--- src/rtl/microwave_ctrl_pkg.sv ---
// Shared definitions for the microwave sequencing controller.
// State encoding is also exported on the debug/display port.
package microwave_ctrl_pkg;

    typedef enum logic [1:0] {
        ST_IDLE  = 2'd0,
        ST_COOK  = 2'd1,
        ST_PAUSE = 2'd2,
        ST_DONE  = 2'd3
    } state_t;

    localparam logic [3:0] BCD_MAX = 4'd9;

    function automatic logic is_bcd(input logic [3:0] digit);
        return digit <= BCD_MAX;
    endfunction

endpackage

--- src/rtl/microwave_ctrl_tick_gen.sv ---
// Prescaler producing a one-cycle tick every TICK_DIV enabled cycles.
// Low i_en holds the count; i_restart forces it back to zero.
module microwave_ctrl_tick_gen #(
    parameter int unsigned TICK_DIV = 50_000_000
) (
    input  logic clk,
    input  logic rst,
    input  logic i_en,
    input  logic i_restart,
    output logic o_tick
);

    localparam int unsigned W = (TICK_DIV > 1) ? $clog2(TICK_DIV) : 1;
    localparam logic [W-1:0] LAST = W'(TICK_DIV - 1);

    logic [W-1:0] r_cnt;
    logic         w_last;

    assign w_last = (r_cnt == LAST);
    assign o_tick = i_en & ~i_restart & w_last;

    always_ff @(posedge clk or posedge rst) begin
        if (rst) begin
            r_cnt <= '0;
        end else if (i_restart) begin
            r_cnt <= '0;
        end else if (i_en) begin
            if (w_last) begin
                r_cnt <= '0;
            end else begin
                r_cnt <= r_cnt + 1'b1;
            end
        end
    end

endmodule

--- src/rtl/microwave_ctrl.sv ---
// Front-panel sequencer for the BCD countdown timer: keypad entry, cook/pause/done
// flow, 1 Hz decrement strobe, magnetron and beeper control. All outputs registered.
module microwave_ctrl #(
    parameter int unsigned TICK_DIV  = 50_000_000,
    parameter int unsigned BEEP_SECS = 3
) (
    input  logic       clk,
    input  logic       clear,
    input  logic [3:0] key_digit,
    input  logic       key_valid,
    input  logic       start,
    input  logic       stop,
    input  logic       door_closed,
    input  logic       zerado,
    output logic [3:0] t_data,
    output logic       t_load,
    output logic       t_en,
    output logic       t_clear,
    output logic       mag_on,
    output logic       beep,
    output logic [1:0] state
);

    import microwave_ctrl_pkg::*;

    localparam int unsigned BW = $clog2(BEEP_SECS + 1);
    localparam logic [BW-1:0] BEEP_LAST = BW'(BEEP_SECS - 1);

    logic r_key_q, r_start_q, r_stop_q;
    logic w_key_rise, w_start_rise, w_stop_rise;
    logic w_key_load, w_cook_pause, w_idle_start;

    state_t r_state, w_next;

    logic          r_t_load, r_t_en, r_t_clear, r_mag_on, r_beep;
    logic [3:0]    r_t_data;
    logic          w_t_load, w_t_en, w_t_clear;
    logic [3:0]    w_t_data;
    logic [BW-1:0] r_beep_cnt, w_beep_cnt;

    logic w_pre_en, w_pre_restart, w_tick;

    assign w_key_rise   = key_valid & ~r_key_q;
    assign w_start_rise = start & ~r_start_q;
    assign w_stop_rise  = stop & ~r_stop_q;

    assign w_key_load   = w_key_rise & is_bcd(key_digit);
    assign w_cook_pause = w_stop_rise | ~door_closed;
    // In IDLE stop beats keypad beats start so at most one strobe/transition fires per cycle.
    assign w_idle_start = w_start_rise & door_closed & ~zerado & ~w_stop_rise & ~w_key_load;

    // Prescaler control is kept apart from next-state logic so the tick feeds forward only.
    always_comb begin
        w_pre_en      = 1'b0;
        w_pre_restart = 1'b0;
        case (r_state)
            ST_IDLE: w_pre_restart = w_idle_start;
            ST_COOK: begin
                w_pre_en      = ~w_cook_pause & ~zerado;
                w_pre_restart = ~w_cook_pause & zerado;
            end
            ST_DONE: w_pre_en = ~(w_stop_rise | w_key_rise);
            default: ;
        endcase
    end

    microwave_ctrl_tick_gen #(
        .TICK_DIV (TICK_DIV)
    ) u_tick_gen (
        .clk       (clk),
        .rst       (clear),
        .i_en      (w_pre_en),
        .i_restart (w_pre_restart),
        .o_tick    (w_tick)
    );

    always_comb begin
        w_next     = r_state;
        w_t_load   = 1'b0;
        w_t_en     = 1'b0;
        w_t_clear  = 1'b0;
        w_t_data   = r_t_data;
        w_beep_cnt = r_beep_cnt;
        case (r_state)
            ST_IDLE: begin
                if (w_stop_rise) begin
                    w_t_clear = 1'b1;
                end else if (w_key_load) begin
                    w_t_load = 1'b1;
                    w_t_data = key_digit;
                end else if (w_idle_start) begin
                    w_next = ST_COOK;
                end
            end
            ST_COOK: begin
                if (w_cook_pause) begin
                    w_next = ST_PAUSE;
                end else if (zerado) begin
                    w_next     = ST_DONE;
                    w_beep_cnt = '0;
                end else begin
                    w_t_en = w_tick;
                end
            end
            ST_PAUSE: begin
                if (w_stop_rise) begin
                    w_next    = ST_IDLE;
                    w_t_clear = 1'b1;
                end else if (w_start_rise && door_closed) begin
                    w_next = ST_COOK;
                end
            end
            ST_DONE: begin
                if (w_stop_rise || w_key_rise) begin
                    w_next     = ST_IDLE;
                    w_beep_cnt = '0;
                end else if (w_tick) begin
                    if (r_beep_cnt == BEEP_LAST) begin
                        w_next     = ST_IDLE;
                        w_beep_cnt = '0;
                    end else begin
                        w_beep_cnt = r_beep_cnt + 1'b1;
                    end
                end
            end
            default: w_next = ST_IDLE;
        endcase
    end

    always_ff @(posedge clk or posedge clear) begin
        if (clear) begin
            r_state    <= ST_IDLE;
            r_key_q    <= 1'b0;
            r_start_q  <= 1'b0;
            r_stop_q   <= 1'b0;
            r_t_load   <= 1'b0;
            r_t_en     <= 1'b0;
            r_t_clear  <= 1'b0;
            r_t_data   <= '0;
            r_mag_on   <= 1'b0;
            r_beep     <= 1'b0;
            r_beep_cnt <= '0;
        end else begin
            r_state    <= w_next;
            r_key_q    <= key_valid;
            r_start_q  <= start;
            r_stop_q   <= stop;
            r_t_load   <= w_t_load;
            r_t_en     <= w_t_en;
            r_t_clear  <= w_t_clear;
            r_t_data   <= w_t_data;
            r_mag_on   <= (w_next == ST_COOK);
            r_beep     <= (w_next == ST_DONE);
            r_beep_cnt <= w_beep_cnt;
        end
    end

    assign t_data  = r_t_data;
    assign t_load  = r_t_load;
    assign t_en    = r_t_en;
    assign t_clear = r_t_clear;
    assign mag_on  = r_mag_on;
    assign beep    = r_beep;
    assign state   = r_state;

endmodule

--- config.mk ---
export PLATFORM = ihp-sg13g2
export DESIGN_NAME = microwave_ctrl
export DESIGN_NICKNAME = d
export VERILOG_FILES = /design/src/rtl/microwave_ctrl_pkg.sv /design/src/rtl/microwave_ctrl_tick_gen.sv /design/src/rtl/microwave_ctrl.sv
export SDC_FILE = /design/constraint.sdc
export NUM_CORES = 1
export LEC_CHECK = 0
export ABC_AREA = 1
export BUFFER_PORTS_ARGS = -buffer_cell sg13g2_buf_2
export CAP_MARGIN = 20
export CORE_ASPECT_RATIO = 1.1
export CORE_UTILIZATION = 40
export DETAILED_ROUTE_END_ITERATION = 12
export HOLD_SLACK_MARGIN = 0.02
export PLACE_DENSITY_LB_ADDON = 0.3
export SYNTH_ARGS = -nofsm -noshare
export SYNTH_HDL_FRONTEND = slang
export SYNTH_SLANG_ARGS = --single-unit
--- constraint.sdc ---
create_clock -name clk -period 2.4 [get_ports clk]
set_input_delay 0.36 -clock clk [delete_from_list [all_inputs] [get_ports clk]]
set_output_delay 0.36 -clock clk [all_outputs]
set_load 0.1 [all_outputs]
--- ihp-sg13g2_excerpts/config.mk ---
# Excerpt of ihp-sg13g2/config.mk
# The design's config.mk overrides what is set with ?=.
export DONT_USE_CELLS += \
sg13g2_lgcp_1 \
sg13g2_sighold \
sg13g2_slgcp_1 \
sg13g2_dfrbp_2
export CORE_MARGIN ?= 17.5
export PLACE_DENSITY ?= 0.65
export MIN_ROUTING_LAYER    ?= Metal2
export MAX_ROUTING_LAYER    ?= Metal5
--- ihp-sg13g2_excerpts/tech.lef ---
# Excerpt of ihp-sg13g2/lef/sg13g2_tech.lef
LAYER Metal1
  TYPE ROUTING ;
  DIRECTION HORIZONTAL ;
  PITCH 0.42 ;
  WIDTH 0.16 ;
END Metal1
LAYER Metal2
  TYPE ROUTING ;
  DIRECTION VERTICAL ;
  PITCH 0.48 ;
  WIDTH 0.20 ;
END Metal2
LAYER Metal3
  TYPE ROUTING ;
  DIRECTION HORIZONTAL ;
  PITCH 0.42 ;
  WIDTH 0.20 ;
END Metal3
LAYER Metal4
  TYPE ROUTING ;
  DIRECTION VERTICAL ;
  PITCH 0.48 ;
  WIDTH 0.20 ;
END Metal4
LAYER Metal5
  TYPE ROUTING ;
  DIRECTION HORIZONTAL ;
  PITCH 0.42 ;
  WIDTH 0.20 ;
END Metal5
# Excerpt of ihp-sg13g2/lef/sg13g2_stdcell.lef
SITE CoreSite
  CLASS CORE ;
  SIZE 0.48 BY 3.78 ;
END CoreSite
--- ihp-sg13g2_excerpts/setRC.tcl ---
# Excerpt of ihp-sg13g2/setRC.tcl
# Resistance in kohm and capacitance in pF, per um of wire. Final timing uses extracted values instead.
set_layer_rc -layer Metal2 -resistance 2.53519E-03 -capacitance 1.69121E-04
set_layer_rc -layer Metal3 -resistance 1.54329E-03 -capacitance 1.82832E-04
set_layer_rc -layer Metal4 -resistance 6.31424E-04 -capacitance 1.66454E-04
set_layer_rc -layer Metal5 -resistance 6.84051E-04 -capacitance 8.57431E-05
set_wire_rc -signal -resistance 2.07259E-03 -capacitance 1.73072E-04
set_wire_rc -clock -resistance 2.48603E-03 -capacitance 1.44812E-04
--- ihp-sg13g2_excerpts/cells.lib ---
/* An excerpt, not the whole library; the values are those that the flow read. It holds, for a
   selection of cell families, the type with the most instances after synthesis. Some cells of the
   worst setup path after synthesis are included. Delay tables are given for some arcs of that path.
   Further tables are examples, with their first few index points only. Other cells, attributes and
   tables are omitted. */
/* ihp-sg13g2/lib/sg13g2_stdcell_typ_1p20V_25C.lib */
library (sg13g2_stdcell_typ_1p20V_25C) {
  delay_model : table_lookup;
  capacitive_load_unit (1,pf);
  leakage_power_unit : "1pW";
  time_unit : "1ns";
  voltage_unit : "1V";
  input_threshold_pct_fall : 50;
  input_threshold_pct_rise : 50;
  nom_temperature : 25;
  nom_voltage : 1.2;
  output_threshold_pct_fall : 50;
  output_threshold_pct_rise : 50;
  slew_lower_threshold_pct_fall : 20;
  slew_lower_threshold_pct_rise : 20;
  slew_upper_threshold_pct_fall : 80;
  slew_upper_threshold_pct_rise : 80;
  operating_conditions (sg13g2_stdcell_typ_1p20V_25C) {
    process : 1;
    temperature : 25;
    voltage : 1.2;
  }
  lu_table_template (TIMING_DELAY_7x7ds1) {
    variable_1 : input_net_transition;
    variable_2 : total_output_net_capacitance;
  }
  power_lut_template (passive_POWER_7x1ds1) {
    variable_1 : input_transition_time;
  }
  cell (sg13g2_a21oi_1) {
    area : 9.072;
    cell_leakage_power : 114.477;
    pin (Y) {
      direction : "output";
      function : "!((A1*A2)+B1)";
    }
    pin (A1) {
      direction : "input";
      capacitance : 0.00301392;
      rise_capacitance : 0.00298592;
      fall_capacitance : 0.00304192;
    }
    pin (A2) {
      direction : "input";
      capacitance : 0.00304949;
      rise_capacitance : 0.00309582;
      fall_capacitance : 0.00300316;
    }
    pin (B1) {
      direction : "input";
      capacitance : 0.00287829;
      rise_capacitance : 0.0029488;
      fall_capacitance : 0.00280779;
    }
  }
  cell (sg13g2_dfrbpq_1) {
    area : 48.9888;
    cell_leakage_power : 510.516;
    pin (Q) {
      direction : "output";
      function : "IQ";
      timing () {
        related_pin : "CLK";
        timing_sense : non_unate;
        timing_type : rising_edge;
        cell_rise (TIMING_DELAY_7x7ds1) {
          index_1 ("0.0186, 0.0966, 0.174, 0.3294, 0.6408, 1.263, 2.5074");
          index_2 ("0.001, 0.0234, 0.039, 0.0648, 0.108, 0.18, 0.3");
          values ( \
            "0.156312, 0.221556, 0.264872, 0.336742, 0.456284, 0.655461, 0.98727", \
            "0.193883, 0.259702, 0.303134, 0.374646, 0.494267, 0.693571, 1.02603", \
            "0.219552, 0.28525, 0.328671, 0.400172, 0.519756, 0.718981, 1.05283", \
            "0.258003, 0.323679, 0.367198, 0.438686, 0.558207, 0.75734, 1.0894", \
            "0.313349, 0.378983, 0.422406, 0.494019, 0.613563, 0.812697, 1.14462", \
            "0.389671, 0.455303, 0.498808, 0.570266, 0.689911, 0.889149, 1.22102", \
            "0.492522, 0.55849, 0.601935, 0.673454, 0.793027, 0.992345, 1.32417" \
          );
        }
      }
    }
    pin (CLK) {
      direction : "input";
      capacitance : 0.00276968;
      rise_capacitance : 0.00296935;
      fall_capacitance : 0.00253673;
      internal_power () {
        rise_power (passive_POWER_7x1ds1) {
          index_1 ("0.0186, 0.0966, 0.174");
          values ( \
            "0.0110468, 0.0106605, 0.0106869" \
          );
        }
      }
    }
    pin (D) {
      direction : "input";
      capacitance : 0.00141962;
      rise_capacitance : 0.00140953;
      fall_capacitance : 0.00142972;
    }
    pin (RESET_B) {
      direction : "input";
      capacitance : 0.00508666;
      rise_capacitance : 0.00509659;
      fall_capacitance : 0.00507838;
    }
    ff (IQ,IQN) {
      clear : "RESET_B'";
      clocked_on : "CLK";
      next_state : "D";
    }
  }
  cell (sg13g2_inv_1) {
    area : 5.4432;
    cell_leakage_power : 63.0032;
    pin (Y) {
      direction : "output";
      function : "!(A)";
    }
    pin (A) {
      direction : "input";
      capacitance : 0.00286745;
      rise_capacitance : 0.0029192;
      fall_capacitance : 0.00281571;
    }
  }
  cell (sg13g2_nand2_1) {
    area : 7.2576;
    cell_leakage_power : 81.2456;
    pin (Y) {
      direction : "output";
      function : "!(A*B)";
      timing () {
        related_pin : "B";
        timing_sense : negative_unate;
        timing_type : combinational;
        cell_fall (TIMING_DELAY_7x7ds1) {
          index_1 ("0.0186, 0.0966, 0.174, 0.3294, 0.6408, 1.263, 2.5074");
          index_2 ("0.001, 0.0234, 0.039, 0.0648, 0.108, 0.18, 0.3");
          values ( \
            "0.0350609, 0.128175, 0.191859, 0.297118, 0.473446, 0.766725, 1.25585", \
            "0.0596944, 0.16506, 0.229528, 0.335047, 0.5114, 0.805367, 1.2942", \
            "0.0739712, 0.196359, 0.264002, 0.370969, 0.547623, 0.84148, 1.33094", \
            "0.0923331, 0.247586, 0.323694, 0.43819, 0.618674, 0.913244, 1.40263", \
            "0.116725, 0.327295, 0.421046, 0.55329, 0.750662, 1.05624, 1.54838", \
            "0.151386, 0.445147, 0.56843, 0.735453, 0.970356, 1.31214, 1.83084", \
            "0.202186, 0.606791, 0.781096, 1.00635, 1.30755, 1.72415, 2.31785" \
          );
        }
      }
    }
    pin (A) {
      direction : "input";
      capacitance : 0.00288593;
      rise_capacitance : 0.00292764;
      fall_capacitance : 0.00284422;
    }
    pin (B) {
      direction : "input";
      capacitance : 0.00297812;
      rise_capacitance : 0.00309603;
      fall_capacitance : 0.0028602;
    }
  }
  cell (sg13g2_nor2_1) {
    area : 7.2576;
    cell_leakage_power : 82.9235;
    pin (Y) {
      direction : "output";
      function : "!(A+B)";
    }
    pin (A) {
      direction : "input";
      capacitance : 0.00304068;
      rise_capacitance : 0.00301218;
      fall_capacitance : 0.00306918;
    }
    pin (B) {
      direction : "input";
      capacitance : 0.00291906;
      rise_capacitance : 0.00299277;
      fall_capacitance : 0.00284534;
    }
  }
}
# Cells and area after synthesis, for the excerpt's cell types
[synth_cell_usage] lib_cell="dfrbpq_1" n=42 total_area_um2=2057.5
[synth_cell_usage] lib_cell="inv_1" n=38 total_area_um2=206.8
[synth_cell_usage] lib_cell="nand2_1" n=34 total_area_um2=246.8
[synth_cell_usage] lib_cell="nor2_1" n=21 total_area_um2=152.4
[synth_cell_usage] lib_cell="a21oi_1" n=19 total_area_um2=172.4
[synth_cell_usage] lib_cell="types not in the excerpt (21)" n=100 total_area_um2=1030.5
[synth_cell_usage] lib_cell="all cells" n=254 total_area_um2=3866.4

# Worst setup path after synthesis, arc by arc
# Ideal clock, no wire load.
[synth_launch] path_type="reg-to-reg" launch_clock_arrival_ns=0.0000
[synth_path_arcs] lib_cell="dfrbpq_1" arc="CLK -> Q" edge_in_out="rise -> rise" input_slew_ns=0.0000 load_pF=0.1089 cell_delay_ns=0.4497
[synth_path_arcs] lib_cell="inv_1" arc="A -> Y" edge_in_out="rise -> fall" input_slew_ns=0.4459 load_pF=0.0140 cell_delay_ns=0.1635
[synth_path_arcs] lib_cell="nor2_1" arc="B -> Y" edge_in_out="fall -> rise" input_slew_ns=0.1240 load_pF=0.0125 cell_delay_ns=0.1408
[synth_path_arcs] lib_cell="nand2_1" arc="B -> Y" edge_in_out="rise -> fall" input_slew_ns=0.1543 load_pF=0.0057 cell_delay_ns=0.0951
[synth_path_arcs] lib_cell="nor2b_2" arc="B_N -> Y" edge_in_out="fall -> fall" input_slew_ns=0.0600 load_pF=0.0284 cell_delay_ns=0.1256
[synth_path_arcs] lib_cell="inv_4" arc="A -> Y" edge_in_out="fall -> rise" input_slew_ns=0.0844 load_pF=0.0295 cell_delay_ns=0.0570
[synth_path_arcs] lib_cell="nor2_2" arc="A -> Y" edge_in_out="rise -> fall" input_slew_ns=0.0480 load_pF=0.0253 cell_delay_ns=0.0687
[synth_path_arcs] lib_cell="inv_4" arc="A -> Y" edge_in_out="fall -> rise" input_slew_ns=0.0591 load_pF=0.0353 cell_delay_ns=0.0546
[synth_path_arcs] lib_cell="nand2_1" arc="A -> Y" edge_in_out="rise -> fall" input_slew_ns=0.0494 load_pF=0.0083 cell_delay_ns=0.0723
[synth_path_arcs] lib_cell="nor2b_2" arc="A -> Y" edge_in_out="fall -> rise" input_slew_ns=0.0640 load_pF=0.0115 cell_delay_ns=0.0760
[synth_path_arcs] lib_cell="a21oi_1" arc="A1 -> Y" edge_in_out="rise -> fall" input_slew_ns=0.0723 load_pF=0.0028 cell_delay_ns=0.0680
[synth_path_arcs] lib_cell="nor3_1" arc="C -> Y" edge_in_out="fall -> rise" input_slew_ns=0.0467 load_pF=0.0014 cell_delay_ns=0.0676
[synth_path_end] arrival_time_ns=1.4390 t_required_ns=2.2705 slack_ns=0.8314

==> run_results.csv <==
group,metric,value,unit
synthesis,synthTopCellsByArea,"dfrbpq_1 53%, nand2_1 6.4%, inv_1 5.3%",
clock_network,clock_path_buffers,2,
synthesis,ys_top_cells_by_count,"42 x dfrbpq_1, 38 x inv_1, 34 x nand2_1",
drt,final_antenna_net_count,0,
clock_network,cts-root-buf,"buf_4",
drt,wl_metal4,86,um
synthesis,yosysUniqueCellTypes,26,
global_routing,track_usage,5.10,%
global_routing,grt_pass1_wl,10300,um
setup_path,crit_path_top_delay_cell,"nand4_1",
floorplanning,tapCellCount,0,
synthesis,yosys_warnings,1,
layout,final_nets,307,
synthesis,synth-main-ff-cell,"dfrbpq_1",
place,dp_cells,285,
place,port_buffers,21,
hold_path,min_from,"stop",
floorplanning,die_w,129,um
setup_path,endpoint_kind,"flop",
place,routabilityCongestion,0.483,
global_routing,grt_max_degree,9,
clock_network,cts_tree,"built",
clock_network,post_cts_resized,0,
clock_network,postCtsSetupRepairBufs,0,
clock_network,path_clk_slew,0.05,ns
clock_network,h-tree-depth,3,
sta,slew_viol_final,0,
sta,rsz0062_at_grt,"false",
synthesis,synth_top_cell_by_area,"dfrbpq_1",
drt,wire_per_inst,20.2,um
floorplanning,dieArea,17800,um2
synthesis,synth_top_area_share,53.2,%
sta,setup_tns,0,ns
drt,route.metal3.wl,2710,um
layout,fillers,576,
setup_path,critPathArrivalTime,1.64,ns
synthesis,ys_ff_latch,42,
layout,antenna_cells,0,
drt,route.detailed.drc,0,
synthesis,ys_seq_area_share,53.2,%
layout,syn_to_final_growth,11.0,%
sta,hold_viol,0,
setup_path,critPathMaxStageDelay,0.25,ns
floorplanning,coreArea,9150,um2
place,dpl.hpwl,4710,um
drt,first_pass_iters,4,
sta,tightest_slew,0.273,ns
power,vdd_ir_drop_max,2.45,mV
layout,final_cells,300,
clock_network,cts_buffers,9,
drt,via_per_inst,5.86,
layout,final_cell_area,4290,um2
sta,timing.final.crit_share,63.6,%
power,leakagePower,315,nW
synthesis,avgSynthCellArea,15.2,um2
drt,dr.max_layer_used,"Metal4",
setup_path,crit_path_cell_trace,"nand2_2 -> nor2b_2 -> nand3_1 -> inv_1 -> nand2_2 -> inv_2 -> nand4_1 -> o21ai_1 -> nand3_1 -> and2_1",
hold_path,holdPathStages,1,
drt,drt-metal2-wl,3260,um
drt,vias,1757,
global_routing,first_global_vias,1848,
setup_path,worst-r2r-cell-count,10,
flow_run,maxCapViolCount,0,
clock_network,hold_buffers,0,
hold_path,worstHoldEndpoint,"r_stop_q",
sta,finalSetupViolCount,0,
drt,initialDrtViolationCount,75,
sta,relSlewSlack,89.1,%
setup_path,crit_fanout,4,
hold_path,hold_class,"input pin to flop",
synthesis,synth_cells,254,
clock_network,cts_sinks,42,
layout,seq_area,2060,um2
sta,period_minus_slack,1.53,ns
floorplanning,fp.dieH,138,um
synthesis,synth_area,3870,um2
synthesis,synth_fp_nets,265,
setup_path,critPathKind,"flop to flop",
place,place_area,4130,um2
power,power_density,426,nW/um2
drt,drt_wl_total,6050,um
setup_path,reg2reg_to,"beep",
floorplanning,start_util,42.2,%
floorplanning,num_rows,26,
layout,drive_above_1_share,18.3,%
global_routing,antenna_found_initial,0,
clock_network,clk_latency,0.23,ns
sta,drv_fanout,0,
setup_path,timing.rr.start,"u_tick_gen.r_cnt[3]",
global_routing,grt_overflow,0,
status,status,"finished clean",
sta,fin_skew,0.00205,ns
setup_path,r2r_slack,0.87,ns
setup_path,critPathRequiredTime,2.52,ns
layout,multi_input_area,1550,um2
setup_path,crit_path_start_kind,"flop",
floorplanning,io_pins,22,
synthesis,yosysMostFrequentCell,"dfrbpq_1",
sta,max_freq,0.655,GHz
-- cell type report --
| type | instances | share of cell area [%] |
|---|---|---|
| multi-input combinational | 168 | 36.1 |
| timing repair buffer | 31 | 6.13 |
| clock inverter | 6 | 0.761 |
| sequential | 42 | 47.9 |
| clock buffer | 9 | 3.04 |
| inverter | 44 | 6.00 |
-- flip-flops by register name (all words and copies together) (netlist names) --
signal	cells
u_tick_gen.r_cnt	26
t_data	4
r_beep_cnt	2
state	2
beep	1
mag_on	1
r_key_q	1
r_start_q	1
r_stop_q	1
t_clear	1
t_en	1
t_load	1
-- report_power, final --
part	switching [mW]	total [mW]	internal [mW]
logic	0.274	0.364	0.0903
registers	0.0495	1.16	1.11
clock network	0.161	0.307	0.145
-- critical path: cells and delay by family, from the launching register on --
| family | cells | cell delay, ns |
|---|---|---|
| AO/OA/AOI/OAI | 1 | 0.21 |
| flip-flops | 1 | 0.21 |
| AND/OR/NAND/NOR | 7 | 0.86 |
| buffers and inverters | 2 | 0.14 |
-- placed cells by master, fill, tap and decap left out --
cell type,instances
nor2_2,3
inv_1,44
nand2b_1,2
nand4_1,5
nor4_1,1
nor3_2,4
inv_2,4
nand3b_1,2
nor2b_2,4
nand2_2,5
nor4_2,1
buf_2,21
and2_1,4
a21oi_1,19
buf_1,10
o21ai_1,16
xnor2_1,1
dfrbpq_1,42
nand2_1,34
nor2b_1,9
mux2_1,1
nor2_1,21
a21oi_2,2
buf_4,9
nor3_1,14
a22oi_1,1
nand3_1,16
inv_4,2
and3_1,3
-- worst max-delay path by stage --
stage,start,end,slack [ns],cells past startpoint
2_1_floorplan,state[0],u_tick_gen.r_cnt[12],0.83,11
3_3_place_gp,key_valid,u_tick_gen.r_cnt[22],0.68,14
3_5_place_dp,key_valid,u_tick_gen.r_cnt[22],0.66,14
4_1_cts,u_tick_gen.r_cnt[3],beep,0.88,10
5_1_grt,u_tick_gen.r_cnt[3],u_tick_gen.r_cnt[24],0.70,8
6_report,u_tick_gen.r_cnt[3],beep,0.87,10
-- metrics by stage --
stage	hold slack (ns)	worst slack, ns	util (%)	total power [mW]
2_1_floorplan	0.261	0.831	-	1.45
3_3_place_gp	0.277	0.683	45.1	1.53
3_5_place_dp	0.277	0.664	45.1	1.53
4_1_cts	0.210	0.878	46.9	1.84
5_1_grt	0.193	0.696	46.9	1.91
6_report	0.223	0.873	46.9	1.83
-- kinds of logic after synthesis --
family / count (synthesis) / share of synthesized area (%)
AO/OA/AOI/OAI: 38 / 9.24
AND/OR/NAND/NOR: 128 / 30.0
XOR/XNOR: 1 / 0.375
buffers and inverters: 44 / 6.66
multiplexers: 1 / 0.469
flip-flops: 42 / 53.2
-- routing by layer --
| layer | GRT usage [%] | up-vias |
|---|---|---|
| Metal2 | 12.2 | 781 |
| Metal4 | 0 | 0 |
| Metal5 | 0 | - |
| Metal3 | 8.53 | 26 |
| Metal1 | - | 950 |
No activity file was read; power rests on OpenSTA's default activity.
